**src/rtl/i2c_pkg.sv**
```systemverilog
// Shared definitions for the I2C master address-phase transmitter.
package i2c_pkg;
  localparam int I2C_ADDR_W    = 7;
  localparam int I2C_ADDR_BITS = 8;  // address plus R/W
  localparam int I2C_QUARTERS  = 4;

  typedef enum logic [2:0] {
    M_IDLE,
    M_START,
    M_BIT,
    M_ACK,
    M_PARK,
    M_STOP
  } maddr_state_e;
endpackage

```
**src/rtl/scl_quarter_timer.sv**
```systemverilog
// SCL quarter-period timebase: qcnt wraps every CLK_DIV cycles, phase walks q0..q3.
// With SCL_STRETCH_EN defined, q2 start holds until the synchronized SCL reads high.
module scl_quarter_timer
  import i2c_pkg::*;
#(
  parameter int CLK_DIV = 4
) (
  input  logic       FPGA_clk,
  input  logic       rst,
  input  logic       i_run,
  input  logic       i_clr,
  input  logic       i_stretch,
  input  logic       i_scl,
  output logic       o_qtick,
  output logic [1:0] o_phase
);
  localparam int QW = (CLK_DIV > 1) ? $clog2(CLK_DIV) : 1;

  logic [QW-1:0] r_qcnt;
  logic [1:0]    r_phase;
  logic          w_hold;

`ifdef SCL_STRETCH_EN
  logic [1:0] r_sync;
  always_ff @(posedge FPGA_clk or posedge rst) begin
    if (rst) r_sync <= 2'b11;
    else     r_sync <= {r_sync[0], i_scl};
  end
  // A slave may keep SCL low after we release it; wait for it to actually rise.
  assign w_hold = i_stretch && (r_phase == 2'd2) && (r_qcnt == '0) && !r_sync[1];
`else
  logic w_unused_scl;
  assign w_unused_scl = i_scl ^ i_stretch;
  assign w_hold       = 1'b0;
`endif

  assign o_qtick = i_run && !w_hold && (r_qcnt == QW'(CLK_DIV - 1));
  assign o_phase = r_phase;

  always_ff @(posedge FPGA_clk or posedge rst) begin
    if (rst) begin
      r_qcnt  <= '0;
      r_phase <= '0;
    end else if (!i_run) begin
      r_qcnt  <= '0;
      r_phase <= '0;
    end else if (!w_hold) begin
      if (o_qtick) begin
        r_qcnt  <= '0;
        r_phase <= (i_clr || r_phase == 2'(I2C_QUARTERS - 1)) ? 2'd0 : r_phase + 2'd1;
      end else begin
        r_qcnt <= r_qcnt + QW'(1);
      end
    end
  end
endmodule

```
**src/rtl/i2c_master_addr_tx.sv**
```systemverilog
// I2C master address phase: START, 8 bits MSB-first, ACK sample, then PARK or STOP.
// Optional macro SCL_STRETCH_EN enables slave clock stretching via SCL_in.
module i2c_master_addr_tx
  import i2c_pkg::*;
#(
  parameter int CLK_DIV = 4
) (
  input  logic                  FPGA_clk,
  input  logic                  rst,
  input  logic                  enable,
  input  logic [I2C_ADDR_W-1:0] I2C_addr,
  input  logic                  rw,
  input  logic                  stop_req,
  input  logic                  SDA_in,
  input  logic                  SCL_in,
  output logic                  SCL_oe,
  output logic                  SDA_oe,
  output logic                  busy,
  output logic                  done,
  output logic                  acked
);
  maddr_state_e             r_state, w_next;
  logic [I2C_ADDR_BITS-1:0] r_shreg;
  logic [3:0]               r_bitcnt;
  logic                     r_acked, r_done;
  logic                     w_qtick, w_clr, w_run, w_stretch, w_qend;
  logic [1:0]               w_phase;

  assign w_run     = (r_state == M_START) || (r_state == M_BIT) ||
                     (r_state == M_ACK)   || (r_state == M_STOP);
  assign w_stretch = (r_state == M_BIT) || (r_state == M_ACK) || (r_state == M_STOP);
  assign w_qend    = w_qtick && (w_phase == 2'd3);

  scl_quarter_timer #(.CLK_DIV(CLK_DIV)) u_timer (
    .FPGA_clk  (FPGA_clk),
    .rst       (rst),
    .i_run     (w_run),
    .i_clr     (w_clr),
    .i_stretch (w_stretch),
    .i_scl     (SCL_in),
    .o_qtick   (w_qtick),
    .o_phase   (w_phase)
  );

  assign busy  = (r_state != M_IDLE);
  assign done  = r_done;
  assign acked = r_acked;

  always_comb begin
    w_next = r_state;
    SCL_oe = 1'b0;
    SDA_oe = 1'b0;
    w_clr  = 1'b0;
    unique case (r_state)
      M_IDLE:  if (enable) w_next = M_START;
      M_START: begin
        SDA_oe = 1'b1;
        // START is only two quarters; realign the phase so BIT begins at q0
        if (w_qtick && w_phase == 2'd1) begin
          w_clr  = 1'b1;
          w_next = M_BIT;
        end
      end
      M_BIT: begin
        SCL_oe = (w_phase < 2'd2);
        SDA_oe = ~r_shreg[I2C_ADDR_BITS-1];
        if (w_qend && r_bitcnt == 4'(I2C_ADDR_BITS - 1)) w_next = M_ACK;
      end
      M_ACK: begin
        SCL_oe = (w_phase < 2'd2);
        if (w_qend) w_next = r_acked ? M_PARK : M_STOP;
      end
      M_PARK: begin
        SCL_oe = 1'b1;
        if (stop_req) w_next = M_STOP;
      end
      M_STOP: begin
        SCL_oe = (w_phase < 2'd2);
        SDA_oe = (w_phase != 2'd3);
        if (w_qend) w_next = M_IDLE;
      end
      default: w_next = M_IDLE;
    endcase
  end

  always_ff @(posedge FPGA_clk or posedge rst) begin
    if (rst) begin
      r_state  <= M_IDLE;
      r_shreg  <= '0;
      r_bitcnt <= '0;
      r_acked  <= 1'b0;
      r_done   <= 1'b0;
    end else begin
      r_state <= w_next;
      r_done  <= (r_state == M_ACK) && w_qend;
      case (r_state)
        M_IDLE: if (enable) begin
          r_shreg  <= {I2C_addr, rw};
          r_bitcnt <= '0;
          r_acked  <= 1'b0;
        end
        M_BIT: if (w_qend) begin
          r_shreg  <= {r_shreg[I2C_ADDR_BITS-2:0], 1'b0};
          r_bitcnt <= r_bitcnt + 4'd1;
        end
        // sample at the end of q2, while SCL is high
        M_ACK: if (w_qtick && w_phase == 2'd2) r_acked <= ~SDA_in;
        default: ;
      endcase
    end
  end
endmodule

```
**config.mk**
```make
export PLATFORM = ihp-sg13g2
export DESIGN_NAME = i2c_master_addr_tx
export DESIGN_NICKNAME = d
export VERILOG_FILES = /design/src/rtl/i2c_pkg.sv /design/src/rtl/scl_quarter_timer.sv /design/src/rtl/i2c_master_addr_tx.sv
export SDC_FILE = /design/constraint.sdc
export NUM_CORES = 1
export LEC_CHECK = 0
export BUFFER_PORTS_ARGS = -buffer_cell sg13g2_buf_1
export CORE_MARGIN = 17
export CORE_UTILIZATION = 25
export CTS_CLUSTER_DIAMETER = 120
export DETAILED_ROUTE_END_ITERATION = 10
export GPL_ROUTABILITY_DRIVEN = 0
export GPL_TIMING_DRIVEN = 0
export SLEW_MARGIN = 20
export SYNTH_ARGS = -nofsm -noshare
export SYNTH_HDL_FRONTEND = slang
export SYNTH_SLANG_ARGS = --single-unit
```
**constraint.sdc**
```tcl
create_clock -name FPGA_clk -period 3.24 [get_ports FPGA_clk]
set_clock_uncertainty 0.2 [all_clocks]
set_input_delay 0.162 -clock FPGA_clk [delete_from_list [all_inputs] [get_ports FPGA_clk]]
set_output_delay 0.162 -clock FPGA_clk [all_outputs]
set_load 0.01 [all_outputs]
```
**ihp-sg13g2_excerpts/config.mk**
```make
# Excerpt of ihp-sg13g2/config.mk
# The design's config.mk overrides what is set with ?=.
export DONT_USE_CELLS += \
sg13g2_lgcp_1 \
sg13g2_sighold \
sg13g2_slgcp_1 \
sg13g2_dfrbp_2
export IO_PLACER_V ?= Metal2
export IO_PLACER_H ?= Metal3
export CORE_MARGIN ?= 17.5
export PLACE_DENSITY ?= 0.65
export MIN_ROUTING_LAYER    ?= Metal2
export MAX_ROUTING_LAYER    ?= Metal5
```
**ihp-sg13g2_excerpts/tech.lef**
```lef
# Excerpt of ihp-sg13g2/lef/sg13g2_tech.lef
LAYER Metal1
  TYPE ROUTING ;
  DIRECTION HORIZONTAL ;
  PITCH 0.42 ;
  WIDTH 0.16 ;
END Metal1
LAYER Metal2
  TYPE ROUTING ;
  DIRECTION VERTICAL ;
  PITCH 0.48 ;
  WIDTH 0.20 ;
END Metal2
LAYER Metal3
  TYPE ROUTING ;
  DIRECTION HORIZONTAL ;
  PITCH 0.42 ;
  WIDTH 0.20 ;
END Metal3
LAYER Metal4
  TYPE ROUTING ;
  DIRECTION VERTICAL ;
  PITCH 0.48 ;
  WIDTH 0.20 ;
END Metal4
LAYER Metal5
  TYPE ROUTING ;
  DIRECTION HORIZONTAL ;
  PITCH 0.42 ;
  WIDTH 0.20 ;
END Metal5
# Excerpt of ihp-sg13g2/lef/sg13g2_stdcell.lef
SITE CoreSite
  CLASS CORE ;
  SIZE 0.48 BY 3.78 ;
END CoreSite
```
**ihp-sg13g2_excerpts/setRC.tcl**
```tcl
# Excerpt of ihp-sg13g2/setRC.tcl
# Resistance in kohm and capacitance in pF, per um of wire. Final timing uses extracted values instead.
set_layer_rc -layer Metal2 -resistance 2.53519E-03 -capacitance 1.69121E-04
set_layer_rc -layer Metal3 -resistance 1.54329E-03 -capacitance 1.82832E-04
set_layer_rc -layer Metal4 -resistance 6.31424E-04 -capacitance 1.66454E-04
set_layer_rc -layer Metal5 -resistance 6.84051E-04 -capacitance 8.57431E-05
set_wire_rc -signal -resistance 2.07259E-03 -capacitance 1.73072E-04
set_wire_rc -clock -resistance 2.48603E-03 -capacitance 1.44812E-04
```
**ihp-sg13g2_excerpts/cells.lib**
```liberty
/* Parts of the Liberty data used for synthesis and timing (excerpt, values as in the source). It
   holds, for a selection of cell families, the type with the most instances after synthesis of the
   first run. Some cells of the worst setup path after synthesis of the first run are included.
   Delay tables are given for some arcs of that path, cut to the rows and columns near its slews and
   loads. Where several tables fit an arc's edges, the slowest sets its delay; tables that set no
   delay on this path are left out. Further tables are examples, with their first few index points
   only. Other cells, attributes and tables are omitted. */
/* ihp-sg13g2/lib/sg13g2_stdcell_typ_1p20V_25C.lib */
library (sg13g2_stdcell_typ_1p20V_25C) {
  delay_model : table_lookup;
  capacitive_load_unit (1,pf);
  leakage_power_unit : "1pW";
  time_unit : "1ns";
  voltage_unit : "1V";
  input_threshold_pct_fall : 50;
  input_threshold_pct_rise : 50;
  nom_temperature : 25;
  nom_voltage : 1.2;
  output_threshold_pct_fall : 50;
  output_threshold_pct_rise : 50;
  slew_lower_threshold_pct_fall : 20;
  slew_lower_threshold_pct_rise : 20;
  slew_upper_threshold_pct_fall : 80;
  slew_upper_threshold_pct_rise : 80;
  operating_conditions (sg13g2_stdcell_typ_1p20V_25C) {
    process : 1;
    temperature : 25;
    voltage : 1.2;
  }
  power_lut_template (POWER_7x7ds1) {
    variable_1 : input_transition_time;
    variable_2 : total_output_net_capacitance;
  }
  lu_table_template (TIMING_DELAY_7x7ds1) {
    variable_1 : input_net_transition;
    variable_2 : total_output_net_capacitance;
  }
  power_lut_template (passive_POWER_7x1ds1) {
    variable_1 : input_transition_time;
  }
  cell (sg13g2_a21oi_2) {
    area : 14.5152;
    pin (Y) {
      direction : "output";
      function : "!((A1*A2)+B1)";
      max_capacitance : 0.6;
      timing () {
        related_pin : "A2";
        timing_sense : negative_unate;
        timing_type : combinational;
        cell_fall (TIMING_DELAY_7x7ds1) {
          index_1 ("0.0186, 0.0966");
          index_2 ("0.001, 0.0468");
          values ( \
            "0.0407251, 0.137925", \
            "0.0687005, 0.175312" \
          );
        }
      }
    }
    pin (A1) {
      direction : "input";
      capacitance : 0.00581304;
      rise_capacitance : 0.00575811;
      fall_capacitance : 0.00586796;
    }
    pin (A2) {
      direction : "input";
      capacitance : 0.00608028;
      rise_capacitance : 0.00617136;
      fall_capacitance : 0.0059892;
    }
    pin (B1) {
      direction : "input";
      capacitance : 0.00564011;
      rise_capacitance : 0.00578165;
      fall_capacitance : 0.00549856;
    }
  }
  cell (sg13g2_buf_8) {
    area : 23.5872;
    pin (X) {
      direction : "output";
      function : "A";
      max_capacitance : 2.4;
      timing () {
        related_pin : "A";
        timing_sense : positive_unate;
        timing_type : combinational;
        cell_rise (TIMING_DELAY_7x7ds1) {
          index_1 ("0.0186, 0.0966, 0.174");
          index_2 ("0.001, 0.1872");
          values ( \
            "0.0558704, 0.128711", \
            "0.0936785, 0.167695", \
            "0.118276, 0.194256" \
          );
        }
      }
    }
    pin (A) {
      direction : "input";
      capacitance : 0.00856578;
      rise_capacitance : 0.00870885;
      fall_capacitance : 0.00842272;
    }
  }
  cell (sg13g2_dfrbpq_1) {
    area : 48.9888;
    cell_leakage_power : 510.516;
    pin (Q) {
      direction : "output";
      function : "IQ";
      max_capacitance : 0.3;
    }
    pin (CLK) {
      direction : "input";
      capacitance : 0.00276968;
      rise_capacitance : 0.00296935;
      fall_capacitance : 0.00253673;
      internal_power () {
        rise_power (passive_POWER_7x1ds1) {
          index_1 ("0.0186, 0.0966");
          values ( \
            "0.0110468, 0.0106605" \
          );
        }
      }
    }
    pin (D) {
      direction : "input";
      capacitance : 0.00141962;
      rise_capacitance : 0.00140953;
      fall_capacitance : 0.00142972;
    }
    pin (RESET_B) {
      direction : "input";
      capacitance : 0.00508666;
      rise_capacitance : 0.00509659;
      fall_capacitance : 0.00507838;
    }
    ff (IQ,IQN) {
      clear : "RESET_B'";
      clocked_on : "CLK";
      next_state : "D";
    }
  }
  cell (sg13g2_mux2_1) {
    area : 18.144;
    cell_leakage_power : 246.339;
    pin (X) {
      direction : "output";
      function : "(!S*A0)+(S*A1)";
      max_capacitance : 0.3;
      timing () {
        related_pin : "S";
        timing_sense : negative_unate;
        timing_type : combinational;
        when : "(A0 * !A1)";
        cell_rise (TIMING_DELAY_7x7ds1) {
          index_1 ("0.0186, 0.0966, 0.174");
          index_2 ("0.001, 0.0234, 0.039");
          values ( \
            "0.115562, 0.184804, 0.228487", \
            "0.148863, 0.218209, 0.261906", \
            "0.169573, 0.238893, 0.282511" \
          );
        }
      }
      internal_power () {
        related_pin : "S";
        rise_power (POWER_7x7ds1) {
          index_1 ("0.0186, 0.0966");
          index_2 ("0.001, 0.0234, 0.039");
          values ( \
            "0.00907677, 0.00945737, 0.00948487", \
            "0.00898543, 0.00934673, 0.00940513" \
          );
        }
      }
    }
    pin (A0) {
      direction : "input";
      capacitance : 0.00278055;
      rise_capacitance : 0.00282301;
      fall_capacitance : 0.00273808;
    }
    pin (A1) {
      direction : "input";
      capacitance : 0.00288461;
      rise_capacitance : 0.0029269;
      fall_capacitance : 0.00284232;
    }
    pin (S) {
      direction : "input";
      capacitance : 0.00505031;
      rise_capacitance : 0.00509659;
      fall_capacitance : 0.00500403;
    }
  }
  cell (sg13g2_nand2b_1) {
    area : 9.072;
    cell_leakage_power : 128.618;
    pin (Y) {
      direction : "output";
      function : "!(!A_N*B)";
      max_capacitance : 0.3;
    }
    pin (A_N) {
      direction : "input";
      capacitance : 0.00224218;
      rise_capacitance : 0.0022721;
      fall_capacitance : 0.00221226;
    }
    pin (B) {
      direction : "input";
      capacitance : 0.00302537;
      rise_capacitance : 0.00314371;
      fall_capacitance : 0.00290704;
    }
  }
  cell (sg13g2_nand2b_2) {
    area : 14.5152;
    pin (Y) {
      direction : "output";
      function : "!(!A_N*B)";
      max_capacitance : 0.6;
      timing () {
        related_pin : "A_N";
        timing_sense : positive_unate;
        timing_type : combinational;
        cell_fall (TIMING_DELAY_7x7ds1) {
          index_1 ("0.0186, 0.0966");
          index_2 ("0.001, 0.0468");
          values ( \
            "0.0842136, 0.188233", \
            "0.122387, 0.226631" \
          );
        }
      }
    }
    pin (A_N) {
      direction : "input";
      capacitance : 0.00219968;
      rise_capacitance : 0.00223209;
      fall_capacitance : 0.00216728;
    }
    pin (B) {
      direction : "input";
      capacitance : 0.00561566;
      rise_capacitance : 0.00570838;
      fall_capacitance : 0.00552294;
    }
  }
  cell (sg13g2_nor2_1) {
    area : 7.2576;
    cell_leakage_power : 82.9235;
    pin (Y) {
      direction : "output";
      function : "!(A+B)";
      max_capacitance : 0.3;
    }
    pin (A) {
      direction : "input";
      capacitance : 0.00304068;
      rise_capacitance : 0.00301218;
      fall_capacitance : 0.00306918;
    }
    pin (B) {
      direction : "input";
      capacitance : 0.00291906;
      rise_capacitance : 0.00299277;
      fall_capacitance : 0.00284534;
    }
  }
  cell (sg13g2_o21ai_1) {
    area : 9.072;
    cell_leakage_power : 126.64;
    pin (Y) {
      direction : "output";
      function : "!((A1+A2)*B1)";
      max_capacitance : 0.3;
    }
    pin (A1) {
      direction : "input";
      capacitance : 0.00337155;
      rise_capacitance : 0.00346418;
      fall_capacitance : 0.00327892;
    }
    pin (A2) {
      direction : "input";
      capacitance : 0.0033406;
      rise_capacitance : 0.00352754;
      fall_capacitance : 0.00315366;
    }
    pin (B1) {
      direction : "input";
      capacitance : 0.00320963;
      rise_capacitance : 0.00329962;
      fall_capacitance : 0.00311964;
    }
  }
}
```
# ---- Word-level counts from Yosys, hierarchy flattened
# Cells that the tools add are included.
dict set report totals {
  regBits 21
  in_bits 14
  elab_cells 77
}
dict set report classes {
  n_addsub 3
  magnitude_cmp 1
  eq_ne 20
  n_mux 26
  bitwise_logic 2
  n_reduce_logical 18
}
# cell count
set ops {}
lappend ops {{$mux W3} 6}
lappend ops {{$pmux W3 S6} 1}
lappend ops {{$mux W8} 2}
lappend ops {{$pmux W8 S2} 1}
lappend ops {{$ne A2 B2 Y1 const B} 7}
lappend ops {{$mux W2} 5}
lappend ops {{$mux W4} 2}
lappend ops {{$pmux W4 S2} 1}
lappend ops {{$eq A2 B2 Y1 const B} 3}
lappend ops {{$eq A3 B2 Y1 const B} 2}
lappend ops {{$eq A3 B3 Y1 const B} 2}
lappend ops {{$logic_and A1 B1 Y1} 6}
lappend ops {{$ne A2 B1 Y1 const B} 3}
lappend ops {{$reduce_and A3 Y1} 2}
lappend ops {{$reduce_and A6 Y1} 1}
lappend ops {{$mux W1} 5}
lappend ops {{$add A2 B1 Y2 const B} 2}
lappend ops {{$add A4 B1 Y4 const B} 1}
lappend ops {{$eq A4 B3 Y1 const B} 1}
lappend ops {{$logic_or A1 B1 Y1} 4}
lappend ops {{$pmux W1 S2} 2}
lappend ops {{$reduce_bool A2 Y1} 2}
lappend ops {{$eq A3 B1 Y1 const B} 1}
lappend ops {{$logic_not A3 Y1} 1}
lappend ops {{other kinds (6)} 7}

# ---- Longest topological paths before layout
# Gate-level depths: netlist of the first run.
dict set report depth {
  word_depth 12
  mapped_depth 6
  mapped_depth_nobuf 4
}

# ---- Hierarchy
# Synthesis of the first run repeated with hierarchy kept, for this count alone.
dict set report hier_totals {
  hier_cells 123
  hier_area_um2 2113.7
}
# module n_inst cells_per_inst area_per_inst_um2
set by_module_without_submodules {}
lappend by_module_without_submodules {i2c_master_addr_tx 1 104 1788.9}
lappend by_module_without_submodules {scl_quarter_timer 1 19 324.8}

# ---- Worst setup path after synthesis of the first run
# OpenSTA, ideal clock, no wires.
dict set report synth_timing {
  path_type {register to register}
  from {register u_timer.r_phase[1] (netlist: u_timer.o_phase[1])}
  to {register r_shreg[7]}
  setup_ns 0.118
  arrival_ns 0.880
  path_slack_ns 2.042
  stages_incl_launch_ff 7
  synth_period_minus_slack_ns 1.198
  path_cell_list {dfrbpq_1 and4_1 buf_8 a21oi_2 nand2b_2 buf_8 mux2_1}
}
dict set report synth_between {
  elab_chain_cells 4
}
# element line
set synth_lines {}
lappend synth_lines {{start: declaration} scl_quarter_timer.sv:20} ;# logic [1:0] r_phase;
lappend synth_lines {{start signal: assignment} scl_quarter_timer.sv:50} ;# r_phase <= (i_clr || r_phase == 2'(I2C_QUARTERS - 1)) ? 2'd0 : r_phase + 2'd1;
lappend synth_lines {{$eq A2 B2 Y1} i2c_master_addr_tx.sv:32} ;# assign w_qend = w_qtick && (w_phase == 2'd3);
lappend synth_lines {{$logic_and A1 B1 Y1} i2c_master_addr_tx.sv:32}
lappend synth_lines {{$ne A2 B2 Y1 (no line)} n/a}
lappend synth_lines {{$reduce_and A3 Y1 (no line)} n/a}
lappend synth_lines {{end signal: assignment} i2c_master_addr_tx.sv:98} ;# r_shreg <= {I2C_addr, rw};
lappend synth_lines {{end signal: assignment} i2c_master_addr_tx.sv:103} ;# r_shreg <= {r_shreg[I2C_ADDR_BITS-2:0], 1'b0};
lappend synth_lines {{end: declaration} i2c_master_addr_tx.sv:23} ;# logic [I2C_ADDR_BITS-1:0] r_shreg;
# No other way between the ends.
# A chain may end at the register's enable or synchronous reset.

# ---- Worst setup path after layout of the first run
dict set report layout_timing {
  from {register r_state[1]}
  to {register r_shreg[3]}
}
dict set report layout_between {
  elab_chain_cells 8
}
# element line
set layout_lines {}
lappend layout_lines {{start: declaration} i2c_master_addr_tx.sv:22} ;# maddr_state_e r_state, w_next;
lappend layout_lines {{start signal: assignment} i2c_master_addr_tx.sv:94} ;# r_state <= w_next;
lappend layout_lines {{$eq A3 B1 Y1 or $eq A3 B2 Y1 (tied branches)} {i2c_master_addr_tx.sv:29, i2c_master_addr_tx.sv:96}}
lappend layout_lines {{$logic_or A1 B1 Y1 (2 in a row)} i2c_master_addr_tx.sv:29} ;# assign w_run = (r_state == M_START) || (r_state == M_BIT) ||
lappend layout_lines {{$logic_or A1 B1 Y1} i2c_master_addr_tx.sv:30} ;# (r_state == M_ACK) || (r_state == M_STOP);
lappend layout_lines {{$logic_and A1 B1 Y1} scl_quarter_timer.sv:37} ;# assign o_qtick = i_run && !w_hold && (r_qcnt == QW'(CLK_DIV - 1));
lappend layout_lines {{$logic_and A1 B1 Y1} i2c_master_addr_tx.sv:32}
lappend layout_lines {{$ne A2 B2 Y1 (no line)} n/a}
lappend layout_lines {{$reduce_and A3 Y1 (no line)} n/a}
# Parallel ways exist; a longest one is shown, timed or not.

# ---- Cells and area after synthesis of the first run, for the excerpt's cell types
# cell count area_um2
set synth_cells_by_type {}
lappend synth_cells_by_type {dfrbpq_1 21 1028.8}
lappend synth_cells_by_type {mux2_1 16 290.3}
lappend synth_cells_by_type {o21ai_1 12 108.9}
lappend synth_cells_by_type {nor2_1 11 79.8}
lappend synth_cells_by_type {nand2b_1 8 72.6}
lappend synth_cells_by_type {buf_8 2 47.2}
lappend synth_cells_by_type {a21oi_2 1 14.5}
lappend synth_cells_by_type {nand2b_2 1 14.5}
lappend synth_cells_by_type {{types not in the excerpt (21)} 51 491.7}
lappend synth_cells_by_type {total 123 2148.2}

# ---- Slew, load and delay along the worst setup path after synthesis of the first run
# OpenSTA, ideal clock, no wires.
dict set report synth_launch {
  path_type {register to register}
  launch_clk_at_ns 0.0000
}
# cell arc edges in_slew_ns output_load_pF arc_delay_ns t_out_ns
set synth_path_arcs {}
lappend synth_path_arcs {dfrbpq_1 {CLK -> Q} {rise -> rise} 0.0000 0.0259 0.2193 0.2193}
lappend synth_path_arcs {and4_1 {A -> X} {rise -> rise} 0.1130 0.0087 0.1779 0.3972}
lappend synth_path_arcs {buf_8 {A -> X} {rise -> rise} 0.0616 0.0242 0.0859 0.4831}
lappend synth_path_arcs {a21oi_2 {A2 -> Y} {rise -> fall} 0.0275 0.0086 0.0602 0.5433}
lappend synth_path_arcs {nand2b_2 {A_N -> Y} {fall -> fall} 0.0574 0.0084 0.1201 0.6634}
lappend synth_path_arcs {buf_8 {A -> X} {fall -> fall} 0.0569 0.0378 0.0944 0.7577}
lappend synth_path_arcs {mux2_1 {S -> X} {fall -> rise} 0.0308 0.0014 0.1220 0.8798}
dict set report synth_path_end {
  arrival_ns 0.8798
  t_required_ns 2.9222
  path_slack_ns 2.0424
}

==> flow_metrics.tcl, run 1 <==
set metrics [dict create \
    vias_per_cell 5.99 \
    crit_required_ns 3.12 \
    htreeDepth 2 \
    grt_pass1_vias 1053 \
    avgSynthCellArea_sq_um 17.5 \
    synth_top_area_share_pct 47.9 \
    drv_cap 0 \
    drcViolationCount 0 \
    power.density_nw_per_um2 370 \
    clockBufferDepth 2 \
    status "finished clean" \
    drt-initial-drc-count 80 \
    start_util_pct 25.7 \
    leakage_uw 0.377 \
    core_area_sq_um 8360 \
    path_depth 6 \
    syn_nets 137 \
    worstPathBufferInverterCount 4 \
    synth_ff_type "dfrbpq_1" \
    ant_nets 0 \
    fillers 575 \
    clock_latency_ns 0.19 \
    cts_tree "done" \
    cts_resized 0 \
    routed_wl_microns 3700 \
    r2r_cells 6 \
    path_common_cell "buf_1" \
    cts_inserted_buffers 5 \
    synthTopCellsByCount "dfrbpq_1 (21), mux2_1 (16), o21ai_1 (12)" \
    die_area_sq_um 16100 \
    yosysMostFrequentCell "dfrbpq_1" \
    die_h_microns 127 \
    num_rows 24 \
    synth_area_leaders "dfrbpq_1 (48%), mux2_1 (14%), o21ai_1 (5.1%)" \
    register_area_sq_um 1030 \
    grt_pass1_wl_microns 6290 \
    portBuffers 17 \
    place_area_sq_um 2320 \
    die_w_microns 127 \
    period_share_pct 48.3 \
    ys.warnings.count 1 \
    setup_ws_ns 1.67 \
    fin_area_sq_um 2440 \
    min_period_ns 1.57 \
    antenna_found_initial 0 \
    ir_worst_vdd_uv 2440 \
    crit_slowest_cell "dfrbpq_1" \
    relSlewSlack_pct 90.5 \
    synthCells 123 \
    path_delay_family "buffers and inverters" \
    ios 19 \
    path_cells "buf_2, buf_1, buf_1, buf_1, mux2_1, mux2_1" \
    hp-class "in2reg" \
    num_vias 940 \
    hpwl_microns 2730 \
    worstSetupPathType "reg2reg" \
    yosys.area.top_type "dfrbpq_1" \
    seq_area_frac_synth_pct 47.9 \
    setup_viol 0 \
    tap_cells 0 \
    slew_violations 0 \
    fin_cells 157 \
    hold_depth 4 \
    cts-root-buf "buf_4" \
    multi_input_area_sq_um 1010 \
    wl_per_cell_microns 23.6 \
    critPathMaxStageDelay_ns 0.27 \
    dr.pass1.iters 4 \
    grt_max_degree 9 \
    cp-start-kind "flip-flop" \
    fmax_ghz 0.638 \
    dp.cells 147 \
    final_util_pct 29.2 \
    syn2layout_area_growth_pct 13.8 \
    syn-cell-area_sq_um 2150 \
    rsz0062_at_grt "no" \
    pre_cts_slack_ns 1.67 \
    worstMarginPinSlew_ns 0.238 \
    grt.total_usage_pct 3.60 \
    end_kind "flip-flop" \
    nets 170 \
    ys_seq_elements 21 \
    critical_path_peak_fanout 8 \
    clkTransAtPathRegs_ns 0.05 \
    arrival_ns 1.44 \
    hold_viol 0 \
    synth_cell_types 29 \
    drive_gt1_share_pct 7.64 \
    fin_setup_tns_ns 0 \
    grt-ovfl-total 0 \
    clkSinkCount 21 \
    antenna_cells 0 \
    drv_fanout 0 \
]
-- cell type report --
| class | count | area share (%) |
|---|---|---|
| Sequential cell | 21 | 42.1 |
| Multi-Input combinational cell | 91 | 41.4 |
| Timing Repair Buffer | 26 | 8.46 |
| Buffer | 6 | 3.27 |
| Clock buffer | 5 | 2.97 |
| Inverter | 5 | 1.11 |
| Clock inverter | 3 | 0.668 |
-- final timing paths --
path / from / end / slack (ns)
worst max-delay path: r_state[1] / r_shreg[3] / 1.67
max in group asynchronous: rst / r_shreg[1] / 2.37
worst min-delay path: rw / r_shreg[0] / 0.02
worst max register to register: r_state[1] / r_shreg[3] / 1.67
min in group asynchronous: rst / r_shreg[7] / 0.16
worst min register to register: r_shreg[1] / r_shreg[1] / 0.12
-- layout by cell type (no fill, tap or decap), drive strengths merged --
master,n
and4,1
mux2,16
nor4,2
nor3,1
a21o,3
and3,1
nand2b,9
dfrbpq,21
xor2,1
nand4,3
xnor2,2
and2,2
nor2b,3
nand2,6
nor2,12
a21oi,7
nand3b,2
nand3,3
buf,35
a221oi,1
a22oi,1
or2,3
dlygate4sd3,2
o21ai,12
inv,8
-- metal layers --
layer / up-vias / track usage (%) / part of all wire [%] / wire length [microns]
Metal1: 511 / - / - / -
Metal3: 10 / 6.24 / 48 / 1770
Metal5: - / 0 / 0 / 0
Metal4: 0 / 0 / 1.3 / 49
Metal2: 419 / 8.38 / 51 / 1880
-- power breakdown --
part	total (uW)	internal (uW)	switching, uW
combinational	252	133	118
clock	121	59.7	61.0
sequential	531	476	55.6
total	904	669	235
-- worst min-delay path: stages --
cell and delay, ns:
buf_1 0.05, nand3_1 0.04, a21oi_1 0.06, a21o_1 0.08
-- kinds of logic (layout without fill, tap and decap cells) --
group | after synthesis | after routing | synth area share, %
AO/OA/AOI/OAI | 24 | 24 | 11.2
XOR/XNOR | 3 | 3 | 2.03
buffers and inverters | 11 | 45 | 4.98
flip-flops | 21 | 21 | 47.9
multiplexers | 16 | 16 | 13.5
AND/OR/NAND/NOR | 48 | 48 | 20.4
-- registers in the layout, indices dropped and copies added (netlist names) --
name	flops
r_shreg	8
r_bitcnt	4
r_state	3
u_timer.o_phase	2
u_timer.r_qcnt	2
acked	1
done	1
-- what timing repair did --
action / CTS / global route
hold endpoints to repair: 2 / 0
hold buffers: 2 / 0
setup buffers: 0 / 0
-- through the flow --
step / total power (uW) / hold slack [ns]
after global routing: 964 / 0.0243
after detailed placement: 787 / 0.110
after global placement: 777 / 0.110
after floorplan: 715 / 0.0879
after CTS: 913 / 0.0176
final: 904 / 0.0238
No activity file was read; power rests on OpenSTA's default activity.
==> run 2, diff against run 1 <==
==> constraint.sdc (replaced) <==
create_clock -name FPGA_clk -period 1.4 [get_ports FPGA_clk]
set_clock_uncertainty 0.2 [all_clocks]
set_input_delay 0.07 -clock FPGA_clk [delete_from_list [all_inputs] [get_ports FPGA_clk]]
set_output_delay 0.07 -clock FPGA_clk [all_outputs]
set_load 0.01 [all_outputs]
==> run 2 against run 1 <==
Compared with the run above:
- cell area up 9.2%
- first-iteration DRC count down 6.3%
- non-clock buffer count up 14
- count of clock-buffer cells in the layout unchanged
- cell count up 8.9%
- utilization up 2.7 points
- combinational power rose to 2.7 times the previous value
- global-route usage up 0.077 points
- critical path type unchanged
- highest routed layer unchanged
==> flow_metrics.tcl, run 2 (same netlist as run 1, synthesis figures left out) <==
set metrics [dict create \
    status "finished clean" \
    die_h_microns 127 \
    syn2layout_area_growth_pct 24.2 \
    drcViolationCount 0 \
    seq_power_share_pct 56.0 \
    critPathMaxStageDelay_ns 0.28 \
    relSlewSlack_pct 90.4 \
    clkTransAtPathRegs_ns 0.05 \
    drive_gt1_share_pct 12.9 \
    grt.total_usage_pct 3.68 \
    path_cells "and4_1, buf_8, a21oi_2, nand2b_2, buf_8, mux2_1" \
    worstMarginPinSlew_ns 0.242 \
    rsz0062_at_grt "no" \
    dr.pass1.iters 2 \
    ios 19 \
    power.density_nw_per_um2 815 \
    hpwl_microns 2730 \
    worstSetupPathType "reg2reg" \
    ir_worst_vdd_uv 4910 \
    p_comb_share_pct 31.0 \
    final_common_cell "buf_1" \
    clkSinkCount 21 \
    clock_latency_ns 0.19 \
    drv_cap 0 \
    fmax_ghz 0.760 \
    final_util_pct 31.9 \
    p_int_uw 1610 \
    end_kind "flip-flop" \
    antenna_found_initial 0 \
    cts_tree "done" \
    setup_viol 0 \
    place_area_sq_um 2320 \
    dr_wl_metal3_microns 1820 \
    tap_cells 0 \
    slew_violations 0 \
    hold_viol 0 \
    largestRegisters "r_shreg x8, r_bitcnt x4, r_state x3" \
    routed_wl_microns 3840 \
    fin_setup_tns_ns 0 \
    clockBufferDepth 2 \
    min_period_ns 1.32 \
    fillers 558 \
    sw_frac_of_total_pct 25.8 \
    crit_slowest_cell "dfrbpq_1" \
    p_sw_uw 561 \
    hp-class "in2reg" \
    antenna_cells 0 \
    finalPower_uw 2170 \
    wl_metal2_microns 1990 \
    die_area_sq_um 16100 \
    r2r_start "u_timer.o_phase[1]" \
    die_w_microns 127 \
    htreeDepth 2 \
    portBuffers 17 \
    core_area_sq_um 8360 \
    start_util_pct 25.7 \
    grt_pass1_wl_microns 6440 \
    critical_path_peak_fanout 8 \
    whs_ns 0.0345 \
    nets 184 \
    grt_max_degree 9 \
    grt-ovfl-total 0 \
    path_common_cell "buf_8" \
    num_rows 24 \
    cp-start-kind "flip-flop" \
    leakage_uw 0.368 \
    p_clk_share_pct 12.9 \
    drt-initial-drc-count 75 \
    cts-root-buf "buf_4" \
    metal4_length_microns 28 \
    wl_per_cell_microns 22.4 \
    grt_pass1_vias 1083 \
    arrival_ns 1.19 \
    fin_area_sq_um 2670 \
    worstHoldStart "enable" \
    vias_per_cell 5.77 \
    highest_layer "Metal4" \
    num_vias 986 \
    final_cell_mix "buf_1 (25), dfrbpq_1 (20), mux2_1 (16)" \
    largest_register_ffs 8 \
    cts_inserted_buffers 5 \
    period_share_pct 94.0 \
    crit_required_ns 1.27 \
    ant_nets 0 \
    crit_start "u_timer.o_phase[1]" \
    top_register "r_shreg" \
    drv_fanout 0 \
]
run 2: power by group through the flow:
stage	sequential (uW)	combinational (uW)	clock, uW
floorplan	1210	449	0
global route	1240	757	317
global placement	1230	565	0
detailed placement	1240	580	0
CTS	1230	625	294
finish	1220	675	281
run 2: repair_timing:
| action | CTS | global route |
|---|---|---|
| setup buffers | 2 | 3 |
| endpoints found under the hold margin | 10 | 0 |
| resized for setup | 4 | 9 |
| setup endpoints to repair | 10 | 9 |
| hold buffers | 11 | 0 |
run 2: final cells by class:
type / instances / area, sq um / share of cell area [%]
Sequential cell: 21 / 1030 / 38.6
Buffer: 6 / 81.6 / 3.06
Clock buffer: 5 / 72.6 / 2.72
Inverter: 5 / 27.2 / 1.02
Clock inverter: 3 / 16.3 / 0.612
Multi-Input combinational cell: 91 / 1030 / 38.4
Timing Repair Buffer: 40 / 415 / 15.6
run 2: per-stage QoR:
step,setup slack [ns],cells
2_1_floorplan,0.202,123
3_3_place_gp,0.0313,140
3_5_place_dp,-0.171,147
4_1_cts,0.0149,168
5_1_grt,0.0155,171
6_report,0.0836,171
run 2: final timing paths:
path	end	slack, ns	depth (start not counted)
min in group asynchronous	r_state[1]	0.07	3
worst max register to register	r_shreg[4]	0.08	6
worst max-delay path	r_shreg[4]	0.08	6
worst min-delay path	r_shreg[0]	0.03	4
worst min register to register	r_shreg[1]	0.12	1
max in group asynchronous	r_shreg[1]	0.62	4
run 2: worst max-delay path: cells and delay by family (launching register included):
kind / cells / cell delay (ns)
AND/OR/NAND/NOR: 2 / 0.33
flip-flops: 1 / 0.28
multiplexers: 1 / 0.13
buffers and inverters: 2 / 0.19
AO/OA/AOI/OAI: 1 / 0.07
run 2: routing by layer:
layer / up-vias / GRT usage, %
Metal1: 540 / -
Metal2: 439 / 8.62
Metal3: 7 / 6.33
Metal4: 0 / 0
Metal5: - / 0
==> run 3, diff against run 2 <==
--- a/config.mk
+++ b/config.mk
@@ -8,6 +8,7 @@
 export BUFFER_PORTS_ARGS = -buffer_cell sg13g2_buf_1
 export CORE_MARGIN = 17
 export CORE_UTILIZATION = 25
+export CTS_BUF_LIST = sg13g2_buf_8
 export CTS_CLUSTER_DIAMETER = 120
 export DETAILED_ROUTE_END_ITERATION = 10
 export GPL_ROUTABILITY_DRIVEN = 0
@@ -15,4 +16,5 @@
 export SLEW_MARGIN = 20
 export SYNTH_ARGS = -nofsm -noshare
 export SYNTH_HDL_FRONTEND = slang
+export SYNTH_HIERARCHICAL = 1
 export SYNTH_SLANG_ARGS = --single-unit
==> run 3 against run 2 <==
Compared with the run above:
- the run now ends with negative hold slack, negative setup slack unresolved
- worst hold slack lost 0.042 ns
- utilization grew 3.6 points
- combinational power shrank 96%
- setup slack lost 0.27 ns
- critical path type unchanged
==> flow_metrics.tcl, run 3 <==
set metrics [dict create \
    p_comb_share_pct 2.0 \
    cts_inserted_buffers 5 \
    seq_power_share_pct 62.7 \
    routed_wl_microns 4460 \
    worstSetupPathType "reg2reg" \
    antenna_found_initial 0 \
    clockBufferDepth 2 \
    start_util_pct 26.5 \
    fillers 517 \
    avgSynthCellArea_sq_um 17.2 \
    vias_per_cell 5.97 \
    clock_latency_ns 0.15 \
    final_common_cell "buf_1" \
    setup_viol 16 \
    drv_cap 0 \
    arrival_ns 1.41 \
    die_w_microns 126 \
    top_register "r_shreg" \
    worstMarginPinSlew_ns 0.230 \
    power.density_nw_per_um2 447 \
    slew_violations 0 \
    die_area_sq_um 15800 \
    ir_worst_vdd_uv 4960 \
    drt-initial-drc-count 107 \
    cp-start-kind "flip-flop" \
    relSlewSlack_pct 90.8 \
    whs_ns -0.00790 \
    finalPower_uw 1260 \
    clkTransAtPathRegs_ns 0.03 \
    drv_fanout 0 \
    multi_input_area_sq_um 1070 \
    hold_viol 2 \
    portBuffers 17 \
    min_period_ns 1.59 \
    syn2layout_area_growth_pct 34.2 \
    drcViolationCount 0 \
    hp-class "in2async" \
    largest_register_ffs 8 \
    tap_cells 0 \
    clkSinkCount 21 \
    fin_setup_tns_ns -2.28 \
    largestRegisters "r_shreg x8, r_bitcnt x4, r_state x3" \
    period_share_pct 113 \
    antenna_cells 0 \
    wl_per_cell_microns 24.8 \
    leakage_uw 0.335 \
    nets 193 \
    register_area_sq_um 1030 \
    sw_frac_of_total_pct 14.9 \
    grt-ovfl-total 0 \
    hpwl_microns 2830 \
    fmax_ghz 0.630 \
    critical_path_peak_fanout 5 \
    crit_required_ns 1.23 \
    violations "negative hold slack, negative setup slack" \
    dr.pass1.iters 4 \
    ant_nets 0 \
    htreeDepth 2 \
    syn_nets 136 \
    end_kind "flip-flop" \
    cts-root-buf "buf_8" \
    fin_cells 180 \
    status "complete, but fails checks" \
    final_cell_mix "buf_1 (40), dfrbpq_1 (18), mux2_1 (16)" \
    drive_gt1_share_pct 22.8 \
    ys.warnings.count 4 \
    num_vias 1075 \
    rsz0062_at_grt "yes" \
    synthCells 122 \
    p_sw_uw 188 \
    num_rows 23 \
    p_clk_share_pct 35.2 \
    syn-cell-area_sq_um 2100 \
    ios 19 \
    setup_ws_ns -0.187 \
    p_int_uw 1070 \
    dp.cells 146 \
    grt.total_usage_pct 3.98 \
    grt_pass1_vias 1109 \
    final_util_pct 35.6 \
    grt_max_degree 9 \
    cts_tree "done" \
    grt_pass1_wl_microns 6830 \
    core_area_sq_um 7930 \
    die_h_microns 126 \
]
run 3: final timing paths:
kind	cells past startpoint	to	slack [ns]	start
worst max-delay path	10	r_shreg[1]	-0.19	r_state[1]
worst min-delay path	2	r_shreg[5]	-0.008	rst
worst max register to register	10	r_shreg[1]	-0.19	r_state[1]
worst min register to register	1	u_timer/r_qcnt[0]	0.10	u_timer/r_qcnt[0]
max in group asynchronous	4	r_shreg[3]	0.44	rst
min in group FPGA_clk	3	r_shreg[3]	0	I2C_addr[2]
run 3: power by group through the flow:
stage               logic (uW)  registers (uW)  clock network [uW]
finish                    25.5             790                 444
global route              29.1             790                 471
CTS                       26.3             790                 445
detailed placement        22.8             796                   0
global placement          20.9             796                   0
floorplan                 8.49             796                   0
run 3: cell type report:
class                      count  share of cell area (%)
multi-input combinational     89                    38.1
sequential                    21                    36.7
timing repair buffer          52                    17.8
clock buffer                   5                    4.18
inverter                       9                    1.87
buffer                         1                   0.837
clock inverter                 3                   0.579
run 3: per-layer routing:
layer   share of wire (%)  GRT usage, %  wire, microns
Metal5                  0             0              0
Metal4                3.5             0            158
Metal3                 44          6.22           1940
Metal2                 53          10.2           2360
run 3: per-stage QoR:
step	setup slack, ns	hold slack (ns)	instance area, sq um
floorplan	-0.0991	0.00504	2140
global placement	-0.299	0.0714	2260
detailed placement	-0.464	0.0828	2310
CTS	-0.128	0.00170	2760
global route	-0.259	0.0140	2820
finish	-0.187	-0.00790	2820
run 3: timing repair:
action,4_1_cts,5_1_grt
hold endpoints to repair,2,0
resized for setup,17,15
pin swaps,12,13
setup endpoints to repair,19,20
setup buffers,31,8
hold buffers,2,0
run 3: worst max-delay path: stages (launching register included):
cell and delay [ns]:
dfrbpq_2 0.21, buf_8 0.08, nor2b_2 0.11, or2_1 0.10, inv_2 0.04, nor2_2 0.10
and3_2 0.19, nand2_2 0.06, a21oi_2 0.12, buf_8 0.11, mux2_1 0.16
